`src/rtl/estacionamiento_multicarril.sv`:
```
// estacionamiento_multicarril: N-lane two-sensor entry/exit detector with debounce and a shared saturating occupancy counter
module estacionamiento_multicarril #(
   parameter int N_LANES    = 2,
   parameter int CAPACITY   = 16,
   parameter int CNT_W      = 5,
   parameter int DEB_CYCLES = 4
) (
   input  logic               clk,
   input  logic               reset,
   input  logic [N_LANES-1:0] a,
   input  logic [N_LANES-1:0] b,
   input  logic               cargar,
   input  logic [CNT_W-1:0]   valor_carga,
   output logic [N_LANES-1:0] ingreso,
   output logic [N_LANES-1:0] egreso,
   output logic [N_LANES-1:0] error,
   output logic [CNT_W-1:0]   ocupacion,
   output logic               lleno,
   output logic               vacio
);
   localparam int RW = $clog2(DEB_CYCLES + 1);
   localparam logic [RW-1:0] DEB = RW'(DEB_CYCLES);
   localparam logic [CNT_W-1:0] CAP_U = CNT_W'(CAPACITY);
   localparam logic signed [CNT_W+1:0] CAP_S = $signed((CNT_W+2)'(CAPACITY));
   localparam logic signed [CNT_W+1:0] ONE = $signed((CNT_W+2)'(1));
   localparam logic signed [CNT_W+1:0] ZERO = $signed((CNT_W+2)'(0));

   typedef enum logic [2:0] {IDLE, E1, E2, E3, X1, X2, X3} state_t;
   typedef struct packed {
      state_t st;
      logic   ing;
      logic   egr;
      logic   err;
   } paso_t;

   logic [1:0]              s1 [N_LANES];
   logic [1:0]              s2 [N_LANES];
   logic [1:0]              prv [N_LANES];
   logic [1:0]              stb [N_LANES];
   logic [RW-1:0]           run [N_LANES];
   logic [RW-1:0]           rn [N_LANES];
   logic [N_LANES-1:0]      nuevo;
   state_t                  st [N_LANES];
   paso_t                   nx [N_LANES];
   logic signed [CNT_W+1:0] suma;
   logic [CNT_W-1:0]        occ_n;

   // Each state accepts its own code (hold), one forward code and one backward code; anything else is illegal.
   function automatic paso_t mover(input state_t s, input logic [1:0] c, input logic [1:0] own,
                                   input logic [1:0] fc, input state_t fs, input logic [1:0] bc, input state_t bs);
      paso_t p;
      p.st  = c == own ? s : c == fc ? fs : c == bc ? bs : IDLE;
      p.err = c != own && c != fc && c != bc;
      p.ing = s == E3 && c == 2'b00;
      p.egr = s == X3 && c == 2'b00;
      return p;
   endfunction

   always_comb begin
      for (int i = 0; i < N_LANES; i++) begin
         rn[i] = s2[i] != prv[i] ? RW'(1) : run[i] == DEB ? run[i] : run[i] + RW'(1);
         case (st[i])
            E1:      nx[i] = mover(E1, stb[i], 2'b10, 2'b11, E2, 2'b00, IDLE);
            E2:      nx[i] = mover(E2, stb[i], 2'b11, 2'b01, E3, 2'b10, E1);
            E3:      nx[i] = mover(E3, stb[i], 2'b01, 2'b00, IDLE, 2'b11, E2);
            X1:      nx[i] = mover(X1, stb[i], 2'b01, 2'b11, X2, 2'b00, IDLE);
            X2:      nx[i] = mover(X2, stb[i], 2'b11, 2'b10, X3, 2'b01, X1);
            X3:      nx[i] = mover(X3, stb[i], 2'b10, 2'b00, IDLE, 2'b11, X2);
            default: nx[i] = mover(IDLE, stb[i], 2'b00, 2'b10, E1, 2'b01, X1);
         endcase
         // The FSM reacts once per newly accepted code, so a held illegal code errors only once.
         if (!nuevo[i]) nx[i] = '{st: st[i], ing: 1'b0, egr: 1'b0, err: 1'b0};
      end
   end

   always_comb begin
      suma = $signed({2'b00, ocupacion});
      for (int i = 0; i < N_LANES; i++)
         suma = suma + (nx[i].ing ? ONE : ZERO) - (nx[i].egr ? ONE : ZERO);
      occ_n = cargar ? (valor_carga > CAP_U ? CAP_U : valor_carga)
                     : suma[CNT_W+1] ? '0 : suma > CAP_S ? CAP_U : suma[CNT_W-1:0];
   end

   always_ff @(posedge clk) begin
      if (reset) begin
         ocupacion <= '0;
         ingreso   <= '0;
         egreso    <= '0;
         error     <= '0;
         nuevo     <= '0;
         for (int i = 0; i < N_LANES; i++) begin
            s1[i]  <= 2'b00;
            s2[i]  <= 2'b00;
            prv[i] <= 2'b00;
            stb[i] <= 2'b00;
            run[i] <= '0;
            st[i]  <= IDLE;
         end
      end else begin
         ocupacion <= occ_n;
         for (int i = 0; i < N_LANES; i++) begin
            s1[i]      <= {a[i], b[i]};
            s2[i]      <= s1[i];
            prv[i]     <= s2[i];
            run[i]     <= rn[i];
            nuevo[i]   <= rn[i] >= DEB && s2[i] != stb[i];
            if (rn[i] >= DEB) stb[i] <= s2[i];
            st[i]      <= nx[i].st;
            ingreso[i] <= nx[i].ing;
            egreso[i]  <= nx[i].egr;
            error[i]   <= nx[i].err;
         end
      end
   end

   assign lleno = ocupacion == CAP_U;
   assign vacio = ocupacion == '0;
endmodule

```
`config.mk`:
```
export PLATFORM = ihp-sg13g2
export DESIGN_NAME = estacionamiento_multicarril
export DESIGN_NICKNAME = d
export VERILOG_FILES = /design/src/rtl/estacionamiento_multicarril.sv
export SDC_FILE = /design/constraint.sdc
export NUM_CORES = 1
export LEC_CHECK = 0
export BUFFER_PORTS_ARGS = -buffer_cell sg13g2_buf_4
export CORE_UTILIZATION = 57
export DETAILED_ROUTE_END_ITERATION = 10
export PLACE_DENSITY = 0.79
export REMOVE_ABC_BUFFERS = 1
export SLEW_MARGIN = 0
export SYNTH_ARGS = -nofsm -noshare
export SYNTH_HDL_FRONTEND = slang
export SYNTH_SLANG_ARGS = --single-unit
```
`constraint.sdc`:
```
create_clock -name clk -period 2.9 [get_ports clk]
set_input_delay 0.58 -clock clk [delete_from_list [all_inputs] [get_ports clk]]
set_output_delay 0.58 -clock clk [all_outputs]
set_load 0.03 [all_outputs]
```
==> results.json, run 1 <==
{
  "cp-end-kind": "flip-flop",
  "multi_input_area_sq_um": 1970,
  "drtIter0Drc": 92,
  "period_needed_ps": 1660,
  "wl_per_cell_um": 18.0,
  "drt.antenna.violating_nets": 0,
  "hold_violations": 0,
  "layout.nets": 361,
  "synth_cells": 270,
  "rsz0062_at_grt": "false",
  "metal4_length_um": 214,
  "start_util_pct": 59.2,
  "cap_violations": 0,
  "dp_cells": 338,
  "outcome": "finished, final reports clean",
  "comb_power_share_pct": 6.6,
  "finalCritPeriodShare_pct": 57.2,
  "clock-sinks": 41,
  "slowest_delay_ps": 340,
  "synthFlopType": "dfrbpq_1",
  "final_cell_mix": "dfrbpq_1, tiehi, buf_4",
  "ctsHtreeMaxLevel": 3,
  "worstSetupPathDepth": 7,
  "crit_arrival_ps": 1760,
  "grt_overflow": 0,
  "ios": 25,
  "reg2reg_from": "stb[0][0]",
  "setup_violations": 0,
  "fin_cells": 354,
  "synth_compound_area_share_pct": 12.3,
  "maxSlewViolCount": 0,
  "crit_family": "simple AND/OR/NAND/NOR gates",
  "synthXorXnorAreaFrac_pct": 5.90,
  "io_buffers": 24,
  "critPathLaunch": "stb[0][0]",
  "vdd_drop_max_uv": 1790,
  "cp-endpoint": "ocupacion[1]",
  "cts_inserted_buffers": 9,
  "synth_comb_area_leader": "simple AND/OR/NAND/NOR gates",
  "synth-seq-cells": 41,
  "fillers": 357,
  "drtPass1Iterations": 4,
  "synthSimpleGateAreaFrac_pct": 28.1,
  "routed_wl_mm": 6.38,
  "top_layer_used": "Metal4",
  "drive_gt1_share_pct": 10.5,
  "std_cell_rows": 22,
  "cts_resized": 0,
  "dieHeight_um": 121,
  "reg2reg_to": "ocupacion[1]",
  "drv_fanout": 0,
  "grt_pass1_wl_mm": 10.8,
  "p_per_area_nw_per_um2": 225,
  "cts_tree": "done",
  "antenna_found_initial": 0,
  "grt_usage_pct": 6.56,
  "ctsHoldBuffers": 0,
  "cts_max_path_buffers": 2,
  "r2r_setup_slack_ps": 1240,
  "cp_cell_sequence": "nand2b_2 > or4_1 > a221oi_1 > nor2_1 > nor4_2 > nor3_1 > o21ai_1",
  "syn_avg_cell_area_sq_um": 15.5,
  "internal_power_uw": 937,
  "dp_hpwl_mm": 4.92,
  "core_area_sq_um": 7070,
  "grt_max_degree": 9,
  "seqCellArea_sq_um": 2010,
  "root_buffer": "buf_4",
  "max-slew-margin-rel_pct": 86.6,
  "fp.dieW_um": 121,
  "pwr-share-clk_pct": 22.6,
  "die-area_sq_um": 14600,
  "tightest_slew_ps": 336,
  "yosys_warnings": 1,
  "cpMaxStageDelayCell": "a221oi_1",
  "hp-class": "flip-flop to flip-flop",
  "first_global_vias": 1818,
  "muxShareOfSynthArea_pct": 0.868,
  "leakagePower_uw": 0.149,
  "pwr-share-seq_pct": 70.8,
  "finalSetupTns_ps": 0,
  "critPathLaunchType": "flip-flop",
  "clk_pin_slew_ps": 50,
  "syn_area_sq_um": 4180,
  "yosysUniqueCellTypes": 32,
  "worst-path-buf-inv": 0,
  "antennaDiodeCount": 0,
  "crit_path_max_fanout": 8,
  "clk-insertion-delay-late_ps": 230,
  "p_switching_uw": 183,
  "switching_share_pct": 16.3,
  "drc_errors": 0,
  "cp.required_ps": 3000,
  "tapCellCount": 0,
  "metal3WireLength_mm": 2.64,
  "routedLengthmetal2_mm": 3.52,
  "skew_ps": 4.98,
  "ys_seq_area_share_pct": 48.1,
  "fmax_mhz": 603,
  "post-cts-setup-buffers": 0,
  "vias_per_cell": 5.47,
  "area_growth_pct": 18.9,
  "rr_worst_depth": 7,
  "crit_type": "flip-flop to flip-flop",
  "num_vias": 1936,
  "gp_congestion": 0.455
}
stage by stage:
stage / hold slack, ps / instance area, sq um / total power (uW) / setup slack, ps / util (%)
after floorplan: 243 / 4340 / 845 / 1440 / -
after global placement: 248 / 4800 / 875 / 1360 / 68.0
after detailed placement: 257 / 4800 / 876 / 1290 / 68.0
after CTS: 267 / 4970 / 1130 / 1260 / 70.3
after global routing: 271 / 4970 / 1160 / 1090 / 70.3
final: 266 / 4970 / 1120 / 1240 / 70.3
final cells by class:
type | count | area share, %
Sequential cell | 41 | 40.4
Inverter | 12 | 1.35
Tie cell | 41 | 5.99
Clock buffer | 9 | 2.63
Multi-Input combinational cell | 205 | 39.6
Clock inverter | 7 | 0.767
Timing Repair Buffer | 39 | 9.20
sequential cells by signal, summed over array words and instances (netlist names), 4 cells and up:
name,count
s1,4
stb,4
ocupacion,5
s2,4
st,6
prv,4
run,6
kinds of logic (layout without fill, tap and decap cells):
group                     after synthesis  count (layout)
DFF                                    41              41
other                                   1              41
buffers and inverters                  23              67
xor gates and xnor gates               17              17
muxes                                   2               2
and+or+nand+nor                       132             132
AOI/OAI and AO/OA                      54              54
power by group through the flow:
stage	registers, uW	logic (uW)	clock network (uW)
after floorplan	804	41.1	0
after detailed placement	802	73.7	0
after global placement	801	73.2	0
final	792	74.2	253
after CTS	792	73.9	262
after global routing	793	82.7	287
synthesized netlist by cell type, types with 2 or more instances:
master / instances / area, sq um
xnor2_1: 13 / 189
buf_4: 2 / 29.0
mux2_1: 2 / 36.3
a21oi_1: 18 / 163
nand4_1: 4 / 43.5
and2_1: 6 / 54.4
inv_1: 11 / 59.9
nand3_1: 4 / 36.3
buf_1: 7 / 50.8
xor2_1: 4 / 58.1
nand2_1: 30 / 218
and3_1: 3 / 38.1
nor4_1: 5 / 54.4
and4_1: 2 / 29.0
buf_8: 2 / 47.2
nand2b_1: 9 / 81.6
a22oi_1: 8 / 86.8
nand3b_1: 3 / 38.1
or4_1: 2 / 29.0
o21ai_1: 26 / 236
nor2b_1: 18 / 163
nor2_1: 29 / 210
dfrbpq_1: 41 / 2010
nor3_1: 13 / 118
routing by layer:
| layer | up-vias | GRT usage [%] |
|---|---|---|
| Metal1 | 1072 | - |
| Metal2 | 828 | 18.2 |
| Metal3 | 36 | 9.17 |
| Metal4 | 0 | 0.0328 |
| Metal5 | - | 0 |
how the worst min path moves through the flow:
stage	start	end	cells past startpoint
detailed placement	s1[0][0]	s2[0][0]	1
global placement	s1[0][1]	s2[0][1]	1
global route	s1[0][1]	s2[0][1]	1
floorplan	s1[0][0]	s2[0][0]	1
finish	s1[0][0]	s2[0][0]	1
CTS	s1[0][1]	s2[0][1]	1
Power figures use the tool's default switching activity.
==> inputs of run 2 (changes only) <==
--- a/config.mk
+++ b/config.mk
@@ -6,9 +6,9 @@
 export NUM_CORES = 1
 export LEC_CHECK = 0
 export BUFFER_PORTS_ARGS = -buffer_cell sg13g2_buf_4
-export CORE_UTILIZATION = 57
+export CORE_UTILIZATION = 53
 export DETAILED_ROUTE_END_ITERATION = 10
-export PLACE_DENSITY = 0.79
+export PLACE_DENSITY = 0.78
 export REMOVE_ABC_BUFFERS = 1
 export SLEW_MARGIN = 0
 export SYNTH_ARGS = -nofsm -noshare
==> constraint.sdc (replaced) <==
create_clock -name clk -period 1.35 [get_ports clk]
set_input_delay 0.27 -clock clk [delete_from_list [all_inputs] [get_ports clk]]
set_output_delay 0.27 -clock clk [all_outputs]
set_load 0.03 [all_outputs]
==> run 2 against run 1 <==
Compared with the run above: sequential share of layout area fell by 2.7 points; setup slack got worse by 1200 ps; die area rose by 5.3%; combinational power rose by 130%; routed wire length rose by 15%; flip-flop and latch count did not move; via count rose by 8.2%; design area rose by 7.6%; register-to-register slack got worse by 1200 ps; largest cell class is now multi-input gates; highest routed layer unchanged.
==> results.json, run 2 (synthesized netlist as in run 1, its figures left out) <==
{
  "skew_ps": 6.51,
  "dp_hpwl_mm": 5.48,
  "num_vias": 2095,
  "antennaDiodeCount": 0,
  "drv_fanout": 0,
  "drtIter0Drc": 89,
  "drt.antenna.violating_nets": 0,
  "p_per_area_nw_per_um2": 453,
  "ctsHtreeMaxLevel": 3,
  "rsz0062_at_grt": "true",
  "crit_path_max_fanout": 8,
  "grt_max_degree": 9,
  "hp-class": "primary input to flip-flop",
  "setup_violations": 0,
  "io_buffers": 24,
  "core_area_sq_um": 7680,
  "area_growth_pct": 28.0,
  "dpl_cell_area_sq_um": 4960,
  "cts_tree": "done",
  "cp.required_ps": 1450,
  "postLayoutSetupSlackWorst_ps": 23.0,
  "cap_violations": 0,
  "outcome": "finished, final reports clean",
  "first_global_vias": 2014,
  "start_util_pct": 54.4,
  "fmax_mhz": 754,
  "die-area_sq_um": 15300,
  "grt_overflow": 0,
  "maxSlewViolCount": 0,
  "leakagePower_uw": 0.172,
  "final_cell_mix": "tiehi, dfrbpq_1, buf_4",
  "cts_max_path_buffers": 2,
  "layout.nets": 390,
  "clk_pin_slew_ps": 50,
  "crit_type": "flip-flop to flip-flop",
  "gp_congestion": 0.485,
  "clock-sinks": 41,
  "critPathLaunchType": "flip-flop",
  "crit_arrival_ps": 1430,
  "hold_violations": 0,
  "wl_per_cell_um": 19.1,
  "cts_inserted_buffers": 9,
  "root_buffer": "buf_4",
  "period_needed_ps": 1330,
  "routed_wl_mm": 7.32,
  "drtPass1Iterations": 4,
  "fp.dieW_um": 124,
  "post-place-ws_ps": -73.4,
  "fin_area_sq_um": 5350,
  "antenna_found_initial": 0,
  "tightest_slew_ps": 272,
  "vdd_drop_max_uv": 3570,
  "fin_hold_ws_ps": 192,
  "drive_gt1_share_pct": 19.3,
  "ios": 25,
  "dp_cells": 359,
  "grt_usage_pct": 6.76,
  "max-slew-margin-rel_pct": 89.2,
  "vias_per_cell": 5.47,
  "r2r_setup_slack_ps": 20,
  "drc_errors": 0,
  "rr_worst_depth": 11,
  "dieHeight_um": 124,
  "finalCritPeriodShare_pct": 98.3,
  "hold_depth": 2,
  "cp-end-kind": "flip-flop",
  "clk-insertion-delay-late_ps": 230,
  "reg.largest.list": "run (6), st (6), ocupacion (5)",
  "tapCellCount": 0,
  "layout_commonest_cell": "tiehi",
  "grt_pass1_wl_mm": 12.0,
  "std_cell_rows": 23,
  "fin_cells": 383
}
==> run 2: changes by cell type in the layout (fill, tap and decap cells not counted), moves of 4 or more <==
cell / delta
buf_2: +15
dfrbpq_1: -4
buf_1: +12
dfrbpq_2: +4
nor4_2: +4
nor4_1: -4
==> run 2: worst max-delay path, cell delays in order (launching register included) <==
cell	delay, ps
dfrbpq_2	200
buf_8	80
nand2b_2	60
buf_2	90
nor2_1	60
a221oi_1	70
buf_2	130
o21ai_1	140
buf_2	120
and2_1	90
nand3b_1	80
o21ai_1	90
==> run 2: metal layers <==
metal / global-route usage, % / vias up / routed length, um
Metal1: - / 1133 / -
Metal2: 18.7 / 928 / 4270
Metal3: 9.58 / 34 / 2910
Metal4: 0 / 0 / 135
Metal5: 0 / - / 0
==> run 2: where the power goes <==
group	switching, uW	total, uW	internal (uW)
Combinational	94.0	168	73.9
Clock	291	551	261
Sequential	21.2	1700	1680
Total	406	2420	2020
==> run 2: layout make-up <==
type                            count  area (sq um)
Clock buffer                        9           131
Inverter                           12          67.1
Multi-Input combinational cell    205          2070
Clock inverter                      7          38.1
Sequential cell                    41          2020
Fill cell                         391          2330
Tie cell                           41           298
Timing Repair Buffer               68           728
==> run 2: stage by stage <==
step / setup TNS (ps) / utilization [%] / total power, uW
2_1_floorplan: -64.9 / - / 1810
3_3_place_gp: -11.6 / 64.7 / 1880
3_5_place_dp: -169 / 64.7 / 1880
4_1_cts: -2.61 / 67.4 / 2430
5_1_grt: -137 / 69.7 / 2510
6_report: 0 / 69.7 / 2420
==> run 2: worst paths after layout <==
| kind | startpoint | to |
|---|---|---|
| max | st[0][1] | ocupacion[2] |
| min | b[0] | s1[0][0] |
| min reg2reg | s1[0][2] | s2[0][2] |
| max reg2reg | st[0][1] | ocupacion[2] |
==> run 2: timing repair <==
item | in CTS | in global routing
pin swaps | 1 | 12
endpoints found under the setup margin | 3 | 6
cloned | 0 | 0
gates resized for setup | 3 | 29
hold endpoints to repair | 0 | 0
hold buffers | 0 | 0
setup buffers | 3 | 5
